==> config.mk <==
export PLATFORM = ihp-sg13g2
export DESIGN_NAME = mips_lite_core
export DESIGN_NICKNAME = d
export VERILOG_FILES = /design/src/rtl/mips_lite_core.sv
export SDC_FILE = /design/constraint.sdc
export NUM_CORES = 2
export LEC_CHECK = 0
export BUFFER_PORTS_ARGS = -buffer_cell sg13g2_buf_2
export CORE_MARGIN = 20
export CORE_UTILIZATION = 50
export DETAILED_ROUTE_END_ITERATION = 6
export PLACE_DENSITY = 0.69
export SLEW_MARGIN = 20
export SYNTH_ARGS = -nofsm -noshare
export SYNTH_HDL_FRONTEND = slang
export SYNTH_SLANG_ARGS = --single-unit
==> constraint.sdc <==
create_clock -name Clock -period 20.1 [get_ports Clock]
set_clock_uncertainty 0.2 [all_clocks]
set_input_delay 2.01 -clock Clock [delete_from_list [all_inputs] [get_ports Clock]]
set_output_delay 2.01 -clock Clock [all_outputs]
set_load 0.01 [all_outputs]
==> src/rtl/mips_lite_core.sv <==
// Three-stage (IF / EX / WB) MIPS-subset core with a 16-bit address space.
// EX does decode, operand read, ALU, branch resolve and the data-memory access.
module mips_lite_core #(
  parameter logic [15:0] RESET_PC = 16'h0000
) (
  input  logic        Clock,
  input  logic        Reset,
  input  logic [31:0] InstrMem,
  output logic [15:0] InstrAddr,
  input  logic [31:0] MemData,
  output logic [31:0] WriteData,
  output logic [15:0] MemAddr,
  output logic        MemWrite,
  output logic        MemRead,
  input  logic [4:0]  RegAddr,
  output logic [31:0] RegData
);

  logic [15:0] pc, pc_ex, npc, tgt, seq;
  logic [31:0] ir;
  logic [1:0]  vld_pipe;
  logic        wb_we;
  logic [4:0]  wb_rd;
  logic [31:0] wb_data;
  logic [31:0] rf [32];

  logic [5:0]  op, funct;
  logic [4:0]  rs_a, rt_a, rd_a, shamt, dst;
  logic [15:0] imm;
  logic [31:0] simm, zimm, rs_v, rt_v, res;
  logic        we, mrd, mwr, take;

  assign op    = ir[31:26];
  assign rs_a  = ir[25:21];
  assign rt_a  = ir[20:16];
  assign rd_a  = ir[15:11];
  assign shamt = ir[10:6];
  assign funct = ir[5:0];
  assign imm   = ir[15:0];
  assign simm  = {{16{imm[15]}}, imm};
  assign zimm  = {16'h0000, imm};
  assign seq   = pc_ex + 16'd4;

  // Reads bypass the value retiring from WB this cycle, so a result is usable next instruction.
  assign rs_v    = (rs_a == 5'd0) ? 32'd0 : (wb_we && wb_rd == rs_a) ? wb_data : rf[rs_a];
  assign rt_v    = (rt_a == 5'd0) ? 32'd0 : (wb_we && wb_rd == rt_a) ? wb_data : rf[rt_a];
  assign RegData = (RegAddr == 5'd0) ? 32'd0 :
                   (wb_we && wb_rd == RegAddr) ? wb_data : rf[RegAddr];

  always_comb begin
    res  = '0;
    we   = 1'b0;
    dst  = rd_a;
    mrd  = 1'b0;
    mwr  = 1'b0;
    take = 1'b0;
    tgt  = seq + {imm[13:0], 2'b00};
    case (op)
      6'h00: begin
        we = 1'b1;
        case (funct)
          6'h20, 6'h21: res = rs_v + rt_v;
          6'h22, 6'h23: res = rs_v - rt_v;
          6'h24: res = rs_v & rt_v;
          6'h25: res = rs_v | rt_v;
          6'h26: res = rs_v ^ rt_v;
          6'h27: res = ~(rs_v | rt_v);
          6'h2A: res = {31'd0, $signed(rs_v) < $signed(rt_v)};
          6'h2B: res = {31'd0, rs_v < rt_v};
          6'h00: res = rt_v << shamt;
          6'h02: res = rt_v >> shamt;
          6'h03: res = $signed(rt_v) >>> shamt;
          6'h04: res = rt_v << rs_v[4:0];
          6'h06: res = rt_v >> rs_v[4:0];
          6'h07: res = $signed(rt_v) >>> rs_v[4:0];
          6'h08: begin we = 1'b0; take = 1'b1; tgt = rs_v[15:0]; end
          default: we = 1'b0;
        endcase
      end
      6'h08, 6'h09: begin dst = rt_a; we = 1'b1; res = rs_v + simm; end
      6'h0A: begin dst = rt_a; we = 1'b1; res = {31'd0, $signed(rs_v) < $signed(simm)}; end
      6'h0B: begin dst = rt_a; we = 1'b1; res = {31'd0, rs_v < simm}; end
      6'h0C: begin dst = rt_a; we = 1'b1; res = rs_v & zimm; end
      6'h0D: begin dst = rt_a; we = 1'b1; res = rs_v | zimm; end
      6'h0E: begin dst = rt_a; we = 1'b1; res = rs_v ^ zimm; end
      6'h0F: begin dst = rt_a; we = 1'b1; res = {imm, 16'h0000}; end
      6'h23: begin dst = rt_a; we = 1'b1; mrd = 1'b1; res = rs_v + simm; end
      6'h2B: begin mwr = 1'b1; res = rs_v + simm; end
      6'h04: take = (rs_v == rt_v);
      6'h05: take = (rs_v != rt_v);
      6'h02: begin take = 1'b1; tgt = {seq[15:12], ir[9:0], 2'b00}; end
      6'h03: begin
        take = 1'b1;
        tgt  = {seq[15:12], ir[9:0], 2'b00};
        we   = 1'b1;
        dst  = 5'd31;
        res  = {16'h0000, pc_ex + 16'd8};
      end
      default: ;
    endcase
    we   = we && vld_pipe[0] && (dst != 5'd0);
    mrd  = mrd && vld_pipe[0];
    mwr  = mwr && vld_pipe[0];
    take = take && vld_pipe[0];
  end

  assign npc       = take ? tgt : pc + 16'd4;
  assign InstrAddr = pc;
  assign MemAddr   = res[15:0];
  assign WriteData = rt_v;
  assign MemWrite  = mwr;
  assign MemRead   = mrd;

  always_ff @(posedge Clock or posedge Reset) begin
    if (Reset) begin
      pc       <= RESET_PC;
      pc_ex    <= '0;
      ir       <= '0;
      vld_pipe <= '0;
      wb_we    <= 1'b0;
      wb_rd    <= '0;
      wb_data  <= '0;
    end else begin
      pc       <= npc;
      pc_ex    <= pc;
      ir       <= InstrMem;
      vld_pipe <= {vld_pipe[0], 1'b1};
      wb_we    <= we;
      wb_rd    <= dst;
      wb_data  <= mrd ? MemData : res;
    end
  end

  always_ff @(posedge Clock or posedge Reset) begin
    if (Reset) begin
      for (int i = 0; i < 32; i++) rf[i] <= '0;
    end else if (wb_we && vld_pipe[1]) begin
      rf[wb_rd] <= wb_data;
    end
  end

endmodule

==> ihp-sg13g2_excerpts/config.mk <==
# Excerpt of ihp-sg13g2/config.mk
# A value set with ?= is a default, which the design's own settings replace.
export DONT_USE_CELLS += \
sg13g2_lgcp_1 \
sg13g2_sighold \
sg13g2_slgcp_1 \
sg13g2_dfrbp_2
export IO_PLACER_V ?= Metal2
export IO_PLACER_H ?= Metal3
export MIN_ROUTING_LAYER    ?= Metal2
export MAX_ROUTING_LAYER    ?= Metal5
==> ihp-sg13g2_excerpts/tech.lef <==
# Excerpt of ihp-sg13g2/lef/sg13g2_tech.lef
LAYER Metal1
  TYPE ROUTING ;
  DIRECTION HORIZONTAL ;
  PITCH 0.42 ;
  WIDTH 0.16 ;
END Metal1
LAYER Metal2
  TYPE ROUTING ;
  DIRECTION VERTICAL ;
  PITCH 0.48 ;
  WIDTH 0.20 ;
END Metal2
LAYER Metal3
  TYPE ROUTING ;
  DIRECTION HORIZONTAL ;
  PITCH 0.42 ;
  WIDTH 0.20 ;
END Metal3
LAYER Metal4
  TYPE ROUTING ;
  DIRECTION VERTICAL ;
  PITCH 0.48 ;
  WIDTH 0.20 ;
END Metal4
LAYER Metal5
  TYPE ROUTING ;
  DIRECTION HORIZONTAL ;
  PITCH 0.42 ;
  WIDTH 0.20 ;
END Metal5
# Excerpt of ihp-sg13g2/lef/sg13g2_stdcell.lef
SITE CoreSite
  CLASS CORE ;
  SIZE 0.48 BY 3.78 ;
END CoreSite
==> ihp-sg13g2_excerpts/setRC.tcl <==
# Excerpt of ihp-sg13g2/setRC.tcl
# kohm/um and pF/um, for estimates until the routed wires are extracted.
set_layer_rc -layer Metal2 -resistance 2.53519E-03 -capacitance 1.69121E-04
set_layer_rc -layer Metal3 -resistance 1.54329E-03 -capacitance 1.82832E-04
set_layer_rc -layer Metal4 -resistance 6.31424E-04 -capacitance 1.66454E-04
set_layer_rc -layer Metal5 -resistance 6.84051E-04 -capacitance 8.57431E-05
set_wire_rc -signal -resistance 2.07259E-03 -capacitance 1.73072E-04
set_wire_rc -clock -resistance 2.48603E-03 -capacitance 1.44812E-04
==> ihp-sg13g2_excerpts/cells.lib <==
/* Parts of the Liberty data used for synthesis and timing (excerpt, values as in the source).
   Cells: for some kinds of gate, the type with the most instances after synthesis. Some cells of
   the worst setup path after layout are included. Delay tables are given for some arcs of that
   path, cut to the rows and columns near its slews and loads. Of an arc's conditions, only those
   that set its delay on the path are kept. The other tables are samples, cut to their first index
   points. Everything else is left out. */
/* ihp-sg13g2/lib/sg13g2_stdcell_typ_1p20V_25C.lib */
library (sg13g2_stdcell_typ_1p20V_25C) {
  delay_model : table_lookup;
  capacitive_load_unit (1,pf);
  leakage_power_unit : "1pW";
  time_unit : "1ns";
  voltage_unit : "1V";
  nom_temperature : 25;
  nom_voltage : 1.2;
  operating_conditions (sg13g2_stdcell_typ_1p20V_25C) {
    process : 1;
    temperature : 25;
    voltage : 1.2;
  }
  power_lut_template (POWER_7x7ds1) {
    variable_1 : input_transition_time;
    variable_2 : total_output_net_capacitance;
  }
  lu_table_template (TIMING_DELAY_7x7ds1) {
    variable_1 : input_net_transition;
    variable_2 : total_output_net_capacitance;
  }
  power_lut_template (passive_POWER_7x1ds1) {
    variable_1 : input_transition_time;
  }
  cell (sg13g2_a221oi_1) {
    area : 14.5152;
    pin (Y) {
      direction : "output";
      function : "!((A1*A2)+(B1*B2)+C1)";
      max_capacitance : 0.3;
      timing () {
        related_pin : "A2";
        timing_sense : negative_unate;
        timing_type : combinational;
        when : "(A1 * B1 * !B2 * !C1)";
        cell_rise (TIMING_DELAY_7x7ds1) {
          index_1 ("0.0186, 0.0966, 0.174");
          index_2 ("0.001, 0.0234");
          values ( \
            "0.118621, 0.318279", \
            "0.148888, 0.349803", \
            "0.16945, 0.373222" \
          );
        }
      }
    }
    pin (A1) {
      direction : "input";
      capacitance : 0.00296655;
      rise_capacitance : 0.00294125;
      fall_capacitance : 0.00299185;
    }
    pin (A2) {
      direction : "input";
      capacitance : 0.00300247;
      rise_capacitance : 0.00305076;
      fall_capacitance : 0.00295419;
    }
    pin (B1) {
      direction : "input";
      capacitance : 0.00292453;
      rise_capacitance : 0.00291621;
      fall_capacitance : 0.00293285;
    }
    pin (B2) {
      direction : "input";
      capacitance : 0.00302059;
      rise_capacitance : 0.00308525;
      fall_capacitance : 0.00295594;
    }
    pin (C1) {
      direction : "input";
      capacitance : 0.0028559;
      rise_capacitance : 0.00293337;
      fall_capacitance : 0.00277843;
    }
  }
  cell (sg13g2_buf_1) {
    area : 7.2576;
    cell_leakage_power : 110.317;
    pin (X) {
      direction : "output";
      function : "A";
      max_capacitance : 0.3;
    }
    pin (A) {
      direction : "input";
      capacitance : 0.00226339;
      rise_capacitance : 0.00229273;
      fall_capacitance : 0.00223405;
    }
  }
  cell (sg13g2_buf_2) {
    area : 9.072;
    pin (X) {
      direction : "output";
      function : "A";
      max_capacitance : 0.6;
      timing () {
        related_pin : "A";
        timing_sense : positive_unate;
        timing_type : combinational;
        cell_fall (TIMING_DELAY_7x7ds1) {
          index_1 ("0.0186, 0.0966");
          index_2 ("0.001, 0.0468");
          values ( \
            "0.0610477, 0.122568", \
            "0.0973287, 0.160149" \
          );
        }
      }
    }
    pin (A) {
      direction : "input";
      capacitance : 0.00261926;
      rise_capacitance : 0.002663;
      fall_capacitance : 0.00257552;
    }
  }
  cell (sg13g2_dfrbpq_1) {
    area : 48.9888;
    cell_leakage_power : 510.516;
    pin (Q) {
      direction : "output";
      function : "IQ";
      max_capacitance : 0.3;
      timing () {
        related_pin : "CLK";
        timing_sense : non_unate;
        timing_type : rising_edge;
        cell_rise (TIMING_DELAY_7x7ds1) {
          index_1 ("0.0186, 0.0966");
          index_2 ("0.001, 0.0234");
          values ( \
            "0.156312, 0.221556", \
            "0.193883, 0.259702" \
          );
        }
      }
    }
    pin (CLK) {
      direction : "input";
      capacitance : 0.00276968;
      rise_capacitance : 0.00296935;
      fall_capacitance : 0.00253673;
      internal_power () {
        rise_power (passive_POWER_7x1ds1) {
          index_1 ("0.0186, 0.0966, 0.174");
          values ( \
            "0.0110468, 0.0106605, 0.0106869" \
          );
        }
      }
    }
    pin (D) {
      direction : "input";
      capacitance : 0.00141962;
      rise_capacitance : 0.00140953;
      fall_capacitance : 0.00142972;
    }
    pin (RESET_B) {
      direction : "input";
      capacitance : 0.00508666;
      rise_capacitance : 0.00509659;
      fall_capacitance : 0.00507838;
    }
    ff (IQ,IQN) {
      clear : "RESET_B'";
      clocked_on : "CLK";
      next_state : "D";
    }
  }
  cell (sg13g2_inv_2) {
    area : 7.2576;
    pin (Y) {
      direction : "output";
      function : "!(A)";
      max_capacitance : 0.6;
      timing () {
        related_pin : "A";
        timing_sense : negative_unate;
        timing_type : combinational;
        cell_fall (TIMING_DELAY_7x7ds1) {
          index_1 ("0.0966, 0.174, 0.3294");
          index_2 ("0.001, 0.0468, 0.078");
          values ( \
            "0.0342181, 0.117249, 0.15504", \
            "0.0429622, 0.15119, 0.195612", \
            "0.0539328, 0.201876, 0.259013" \
          );
        }
      }
    }
    pin (A) {
      direction : "input";
      capacitance : 0.00567488;
      rise_capacitance : 0.0057764;
      fall_capacitance : 0.00557335;
    }
  }
  cell (sg13g2_mux2_1) {
    area : 18.144;
    cell_leakage_power : 246.339;
    pin (X) {
      direction : "output";
      function : "(!S*A0)+(S*A1)";
      max_capacitance : 0.3;
      internal_power () {
        related_pin : "S";
        rise_power (POWER_7x7ds1) {
          index_1 ("0.0186, 0.0966");
          index_2 ("0.001, 0.0234, 0.039");
          values ( \
            "0.00907677, 0.00945737, 0.00948487", \
            "0.00898543, 0.00934673, 0.00940513" \
          );
        }
      }
    }
    pin (A0) {
      direction : "input";
      capacitance : 0.00278055;
      rise_capacitance : 0.00282301;
      fall_capacitance : 0.00273808;
    }
    pin (A1) {
      direction : "input";
      capacitance : 0.00288461;
      rise_capacitance : 0.0029269;
      fall_capacitance : 0.00284232;
    }
    pin (S) {
      direction : "input";
      capacitance : 0.00505031;
      rise_capacitance : 0.00509659;
      fall_capacitance : 0.00500403;
    }
  }
  cell (sg13g2_nand2_1) {
    area : 7.2576;
    pin (Y) {
      direction : "output";
      function : "!(A*B)";
      max_capacitance : 0.3;
      timing () {
        related_pin : "B";
        timing_sense : negative_unate;
        timing_type : combinational;
        cell_rise (TIMING_DELAY_7x7ds1) {
          index_1 ("0.0966, 0.174");
          index_2 ("0.001, 0.0234");
          values ( \
            "0.0522366, 0.133473", \
            "0.0659379, 0.1681" \
          );
        }
      }
    }
    pin (A) {
      direction : "input";
      capacitance : 0.00288593;
      rise_capacitance : 0.00292764;
      fall_capacitance : 0.00284422;
    }
    pin (B) {
      direction : "input";
      capacitance : 0.00297812;
      rise_capacitance : 0.00309603;
      fall_capacitance : 0.0028602;
    }
  }
  cell (sg13g2_o21ai_1) {
    area : 9.072;
    pin (Y) {
      direction : "output";
      function : "!((A1+A2)*B1)";
      max_capacitance : 0.3;
      timing () {
        related_pin : "B1";
        timing_sense : negative_unate;
        timing_type : combinational;
        when : "(!A1 * A2)";
        cell_fall (TIMING_DELAY_7x7ds1) {
          index_1 ("0.0186, 0.0966, 0.174, 0.3294, 0.6408");
          index_2 ("0.001, 0.0234, 0.039");
          values ( \
            "0.0305325, 0.125421, 0.189685", \
            "0.0513187, 0.164905, 0.230136", \
            "0.0623565, 0.198658, 0.268314", \
            "0.0764785, 0.250706, 0.332275", \
            "0.0946925, 0.325776, 0.429484" \
          );
        }
      }
    }
    pin (A1) {
      direction : "input";
      capacitance : 0.00337155;
      rise_capacitance : 0.00346418;
      fall_capacitance : 0.00327892;
    }
    pin (A2) {
      direction : "input";
      capacitance : 0.0033406;
      rise_capacitance : 0.00352754;
      fall_capacitance : 0.00315366;
    }
    pin (B1) {
      direction : "input";
      capacitance : 0.00320963;
      rise_capacitance : 0.00329962;
      fall_capacitance : 0.00311964;
    }
  }
}
Word level (Yosys, flattened, before mapping) --
Index checks and enable logic that the tools add are counted.
Storage, ports and cells: flip-flop bits (word level) 1128, bits of input ports 71
Operators by class: add/subtract/negate cells 7, $lt $le $gt $ge 9, equality and inequality tests 35, shift operators 6, multiplexer cells 31, bitwise operators 11, reduce and logical (&&, ||, !) cells 23
Operator list (number):
- $bwmux 1024 | 1
- $bmux 32 s5 | 3
- $mux 32 | 14
- $pmux 32 s14 | 1
- $pmux 32 s9 | 1
- $demux 32 s5 | 1
- $lt 32x32->1 | 3
- $eq 6x6->1 const B | 12
- $add 32x32->32 | 2
- $shl 32x5->32 | 2
- $shr 32x5->32 | 2
- $sshr 32x5->32 | 2
- $eq 6x4->1 const B | 9
- $add 16x3->16 const B | 2
- $and 32x16->32 | 1
- $and 32x32->32 | 1
- $eq 32x32->1 | 1
- $lt 32x16->1 | 1
- $mux 16 | 2
- $ne 32x32->1 | 1
- $not 32->32 | 1
- $or 32x16->32 | 1
- $or 32x32->32 | 1
- $pmux 16 s2 | 1
- 24 further kinds | 56

Longest topological paths before layout --
depth after elaboration 11, depth in mapped cells 33, gate-level depth less buffers 22

Worst setup path before layout --
No wires, ideal clock.
path type input -> output, start point input port RegAddr[2], end point output port RegData[11], arrival time 3304 ps, setup slack 14586 ps, cell stages on the path 9, buffers on the path 3, cell sequence buf_1 > buf_1 > buf_1 > mux4_1 > mux4_1 > nand2_1 > a21oi_1 > a21oi_1 > nor2_1
On the way: longest elaborated chain between the ends 6, elaborated cells on any way between the ends 9, classes of those cells 1 x eq/ne; 5 x mux; 1 x bitwise; 2 x reduce/logical
Ends and longest elaborated chain:
- from (decl) | line 15 | input logic [4:0] RegAddr,
- $not 5->6 (not written as such) | line 48 | (wb_we && wb_rd == RegAddr) ? wb_data : rf[RegAddr];
- $bmux 32 s5 | line 48
- $mux 32 (not written as such) (2 in a row) | line 48
- $mux 32 | line 48
- $mux 32 * | line 47 | assign RegData = (RegAddr == 5'd0) ? 32'd0 :
- to (decl) | line 16 | output logic [31:0] RegData
Mark *: on every way between the ends. The rest lies on a longest branch, timed or not. The select of a mux whose other input is x is not followed.

Worst setup path after layout --
start point register ir[16], end point output port MemAddr[8]
On the way: longest elaborated chain between the ends 10, elaborated cells on any way between the ends 23, classes of those cells 2 x add/sub; 1 x eq/ne; 6 x shift; 7 x mux; 5 x bitwise; 2 x reduce/logical
Ends and longest elaborated chain:
- from (decl) | line 20 | logic [31:0] ir;
- from (signal assigned) | line 126 | ir <= InstrMem;
- $not 5->6 (not written as such) | line 46 | assign rt_v = (rt_a == 5'd0) ? 32'd0 : (wb_we && wb_rd == rt_a) ? wb_data : rf[rt_a];
- $bmux 32 s5 | line 46
- $mux 32 (not written as such) (2 in a row) | line 46
- $mux 32 | line 46
- $mux 32 * | line 46
- parallel branches: the longest is 2 deep, another holds $sub 32x32->32
- $pmux 32 s14 * | line 61 | case (funct)
- $pmux 32 s9 * | line 58 | case (op)
- to (decl) | line 12 | output logic [15:0] MemAddr,
Mark *: on every way between the ends. The select of a mux whose other input is x is not followed.

Cells and area after synthesis, for the excerpt's cell types --
Instances and area:
- buf_1 | number 1675, area of all instances 12156.5 µm²
- mux2_1 | number 1340, area of all instances 24313.0 µm²
- dfrbpq_1 | number 1128, area of all instances 55259.4 µm²
- nand2_1 | number 563, area of all instances 4086.0 µm²
- o21ai_1 | number 524, area of all instances 4753.7 µm²
- buf_2 | number 155, area of all instances 1406.2 µm²
- a221oi_1 | number 102, area of all instances 1480.6 µm²
- inv_2 | number 17, area of all instances 123.4 µm²
- types not in the excerpt (31) | number 3277, area of all instances 57439.0 µm²
- total | number 8781, area of all instances 161017.6 µm²

Cell delays on the worst setup path of the routed design --
Loads are pin plus wire capacitance. Wire resistance can move a delay away from a plain table lookup.
Start of the path: path type register -> output, launch clock arrival 0.4333 ns
Arc by arc:
- dfrbpq_1 | arc CLK to Q, edges rise to rise, wire delay to the input 0.0000 ns, input slew 0.0245 ns, load capacitance 0.0156 pF, arc delay 0.2017 ns
- buf_1 | arc A to X, edges rise to rise, wire delay to the input 0.0002 ns, input slew 0.0717 ns, load capacitance 0.0481 pF, arc delay 0.2071 ns
- buf_1 | arc A to X, edges rise to rise, wire delay to the input 0.0007 ns, input slew 0.2007 ns, load capacitance 0.0761 pF, arc delay 0.3207 ns
- buf_1 | arc A to X, edges rise to rise, wire delay to the input 0.0041 ns, input slew 0.3134 ns, load capacitance 0.0729 pF, arc delay 0.3358 ns
- buf_1 | arc A to X, edges rise to rise, wire delay to the input 0.0023 ns, input slew 0.3007 ns, load capacitance 0.0605 pF, arc delay 0.2988 ns
- buf_1 | arc A to X, edges rise to rise, wire delay to the input 0.0009 ns, input slew 0.2509 ns, load capacitance 0.0830 pF, arc delay 0.3520 ns
- buf_1 | arc A to X, edges rise to rise, wire delay to the input 0.0015 ns, input slew 0.3411 ns, load capacitance 0.0808 pF, arc delay 0.3629 ns
- buf_1 | arc A to X, edges rise to rise, wire delay to the input 0.0024 ns, input slew 0.3324 ns, load capacitance 0.0914 pF, arc delay 0.3893 ns
- buf_1 | arc A to X, edges rise to rise, wire delay to the input 0.0058 ns, input slew 0.3754 ns, load capacitance 0.0906 pF, arc delay 0.3950 ns
- buf_1 | arc A to X, edges rise to rise, wire delay to the input 0.0018 ns, input slew 0.3715 ns, load capacitance 0.0834 pF, arc delay 0.3744 ns
- buf_1 | arc A to X, edges rise to rise, wire delay to the input 0.0020 ns, input slew 0.3426 ns, load capacitance 0.0564 pF, arc delay 0.2955 ns
- buf_1 | arc A to X, edges rise to rise, wire delay to the input 0.0010 ns, input slew 0.2346 ns, load capacitance 0.0471 pF, arc delay 0.2492 ns
- [... 6 more ...]
- buf_1 | arc A to X, edges rise to rise, wire delay to the input 0.0010 ns, input slew 0.1531 ns, load capacitance 0.0323 pF, arc delay 0.1896 ns
- inv_2 | arc A to Y, edges rise to fall, wire delay to the input 0.0001 ns, input slew 0.1378 ns, load capacitance 0.0396 pF, arc delay 0.1195 ns
- mux4_1 | arc A3 to X, edges fall to fall, wire delay to the input 0.0003 ns, input slew 0.0974 ns, load capacitance 0.0218 pF, arc delay 0.2771 ns
- a21oi_1 | arc A2 to Y, edges fall to rise, wire delay to the input 0.0007 ns, input slew 0.1111 ns, load capacitance 0.0120 pF, arc delay 0.1540 ns
- a21oi_1 | arc A2 to Y, edges rise to fall, wire delay to the input 0.0002 ns, input slew 0.1260 ns, load capacitance 0.0089 pF, arc delay 0.1178 ns
- nand2_1 | arc B to Y, edges fall to rise, wire delay to the input 0.0000 ns, input slew 0.1040 ns, load capacitance 0.0046 pF, arc delay 0.0671 ns
- o21ai_1 | arc B1 to Y, edges rise to fall, wire delay to the input 0.0000 ns, input slew 0.0478 ns, load capacitance 0.0073 pF, arc delay 0.0668 ns
- a221oi_1 | arc A2 to Y, edges fall to rise, wire delay to the input 0.0001 ns, input slew 0.0746 ns, load capacitance 0.0200 pF, arc delay 0.3105 ns
- o21ai_1 | arc B1 to Y, edges rise to fall, wire delay to the input 0.0004 ns, input slew 0.3109 ns, load capacitance 0.0173 pF, arc delay 0.1979 ns
- a221oi_1 | arc B1 to Y, edges fall to rise, wire delay to the input 0.0004 ns, input slew 0.1670 ns, load capacitance 0.0160 pF, arc delay 0.2798 ns
- inv_1 | arc A to Y, edges rise to fall, wire delay to the input 0.0004 ns, input slew 0.2636 ns, load capacitance 0.0040 pF, arc delay 0.0746 ns
- buf_2 | arc A to X, edges fall to fall, wire delay to the input 0.0000 ns, input slew 0.0555 ns, load capacitance 0.0154 pF, arc delay 0.0977 ns
At the end point: arrival time 7.0739 ns, data required time 17.8900 ns, setup slack 10.8161 ns

==> metrics.txt <==
status=finished with violations; failing checks=max-fanout violations; Cell Int Power=4980 uW; Final period util=46.2%; total core area=319000 um^2; Seq pwr share=50.2%; Sink Count=1128; Slowest cell on crit path=buf_1; RSZ-0062 raised after global routing=false; final layout net count=8301; Hold-fix buffers, CTS=0; Worst Path Buf+Inv=15; P_sw=1290 uW; Yosys cell types=39; CTS tree=built; worst skew pair latency=0.45 ns; Inserted Diodes=0; max incr delay on CP=0.40 ns; HP Class=reg -> reg; largest net degree at the start of global routing=17; multi-input logic area=86000 um^2; Logic pwr share=13.8%; post-synthesis register bit count=1128; most frequent CP cell=buf_1; area delta synth->final=0.212%; clk slew on worst S/H paths=0.02 ns; DPL Wire Length=339000 um; WL/cell=53.7 um; Clock Root Buffer=buf_16; CP Launch Type=register; Setup WS post-layout=10.82 ns; setup TNS=0 ns; vias per cell=8.66; hold_ws=0.0358 ns; Gate Count Post-Synth=8781; Leak=10.9 uW; Least-Margin Pin Slew=1.48 ns; biggest area consumer among synthesized cells=dfrbpq_1; Critical Path Sink Type=primary output; row cnt=149; Primary FF master, synth=dfrbpq_1; via count=71396; drt drc=0; reg2reg setup slack=12.48 ns; Fin. Hold Viols=0; die width=607 um; Switching Share=20.6%; max_cap viols=0; Seq/Total Area, Yosys=34.3%; overall die area=369000 um^2; hold worst-path end=pc_ex[14]; pre-CTS setup slack=11.54 ns; WHS Path Cells=0; Fillers=16976; vias in the first global route=68622; tapcells inserted=0; CP arrival=7.07 ns; GP Congestion=0.655; first-pass GRT wire length=618000 um; PostCTS Resize Cnt=0; FF+latch area=55300 um^2; Synthesis Warnings=1; worst hold start=InstrAddr[14]; Port-buffer cells=168; top cells by area, synth=dfrbpq_1 34%, mux4_1 19%, mux2_1 15%; Tot Pwr=6290 uW; GR Overflow Total=0; synthesized area per cell=18.3 um^2; initial cell density of the core=50.4%; delay-heaviest family, CP=buffers and inverters; fmax=0.108 GHz; Num CTS Buffers=191; area share of the largest cell type after synthesis=34.3%; clock share of power=36.0%; clock buffer depth=4; required time worst endpoint=17.89 ns; H-tree levels=5; maximum fanout along the worst path=8; DRC marker count from the first detailed-route iteration=6936; antenna violations before repair=2; Post-DRT Antenna Nets=0; RR Endpoint=InstrAddr[12]; layout cell share with drive strength beyond 1=5.19%; Pwr Density=39.0 nW/um^2; IO Count=169; routed wire length=443000 um; WS Path Type=reg -> out; launch point of the worst reg-to-reg path=ir[16]; Net Count, Synth=8852; peak supply drop=0.982 mV; GRT Util Overall=14.8%; drt first pass iters=5; minimum clock period=9.28 ns; Die Y=607 um; reg2reg path depth=30; postcts setup bufs=0; endpoints failing setup=0; Post-Syn Area=161000 um^2; Slew Viols, Final=0; CP startpoint=ir[16]; pins over their fanout limit=1; Slew headroom=40.9%
-- worst max-delay path by stage --
stage	cells after the start	slack, ns	to
after floorplan	1	8.22	InstrAddr[0]
after global placement	29	11.57	MemAddr[8]
after detailed placement	29	11.54	MemAddr[8]
after CTS	29	10.95	MemAddr[8]
after global routing	29	10.45	MemAddr[8]
final	29	10.82	MemAddr[8]
-- worst register-to-register path: cells and delay by family, from the launching register on --
kind	cells	stage delay, ns
AOI/OAI and AO/OA	4	0.73
xor gates and xnor gates	1	0.16
buffers and inverters	15	4.34
DFF	1	0.20
muxes	2	0.46
and+or+nand+nor	8	1.38
-- Yosys cell counts (66+ instances only) --
library cell  instances
mux2_1             1340
and2_1               68
inv_1               109
a21oi_1             439
nor3_1              102
nand2b_1            213
xnor2_1             127
buf_2               155
dfrbpq_1           1128
a221oi_1            102
buf_1              1675
a21o_1               71
a22oi_1             130
nand4_1              66
mux4_1              810
nand3_1             178
buf_8               117
nand2_1             563
o21ai_1             524
buf_4               108
nor2_1              426
-- sequential cells by signal, indices dropped and copies added, names as in the netlist --
register	flops
wb_we	1
wb_data	32
wb_rd	5
ir	32
InstrAddr	16
vld_pipe	2
rf	1024
pc_ex	16
-- cell families (layout without fill, tap and decap cells) --
group	Yosys count	after routing	synth area share, %
AO/OA/AOI/OAI	1274	1274	7.85
XOR/XNOR	174	174	1.57
buffers and inverters	2207	1670	12.3
flip-flops	1128	1128	34.3
multiplexers	2150	2150	34.3
other	1	1	0.00451
AND/OR/NAND/NOR	1847	1847	9.72
-- layout make-up --
type / count / area share [%]
clock inverters: 1 / 0.00450
clock buffers: 206 / 5.79
repair buffers: 1336 / 6.20
inverters: 127 / 0.452
multi-input cells: 5445 / 53.3
flip-flops and latches: 1128 / 34.2
tie cells: 1 / 0.00450
-- power by group through the flow --
stage	registers (uW)	clock network, uW	logic, uW
5_1_grt	3160	2320	908
3_5_place_dp	3180	0	839
4_1_cts	3150	2230	844
6_report	3150	2260	870
2_1_floorplan	3230	0	688
3_3_place_gp	3180	0	832
-- cells in the final DEF, fill, tap and decap left out, drive strengths merged, types with 12 or more instances in the layout --
| cell | count |
|---|---|
| nor2 | 433 |
| inv | 128 |
| nor4 | 47 |
| and4 | 12 |
| a22oi | 130 |
| nand2 | 566 |
| and3 | 27 |
| nor2b | 39 |
| nand3 | 178 |
| a221oi | 102 |
| mux2 | 1340 |
| dfrbpq | 1128 |
| xor2 | 47 |
| mux4 | 810 |
| or2 | 49 |
| and2 | 68 |
| a21oi | 447 |
| nand4 | 66 |
| nor3 | 110 |
| o21ai | 524 |
| a21o | 71 |
| or4 | 16 |
| nand3b | 13 |
| nand2b | 213 |
| buf | 1542 |
| xnor2 | 127 |
-- per-layer routing --
metal,global-route usage [%],wire length [um],share of wire (%)
Metal2,32.6,190000,43
Metal3,25.3,207000,47
Metal4,1.70,40100,9.1
Metal5,0.394,5450,1.2
-- stage by stage --
step                      instances  area (um^2)  utilization, %
after CTS                      8244       161000            50.5
after detailed placement       8037       152000            47.6
final                          8244       161000            50.5
after floorplan                8781       161000               -
after global routing           8244       161000            50.5
after global placement         8037       152000            47.6
Power figures use the tool's default switching activity.
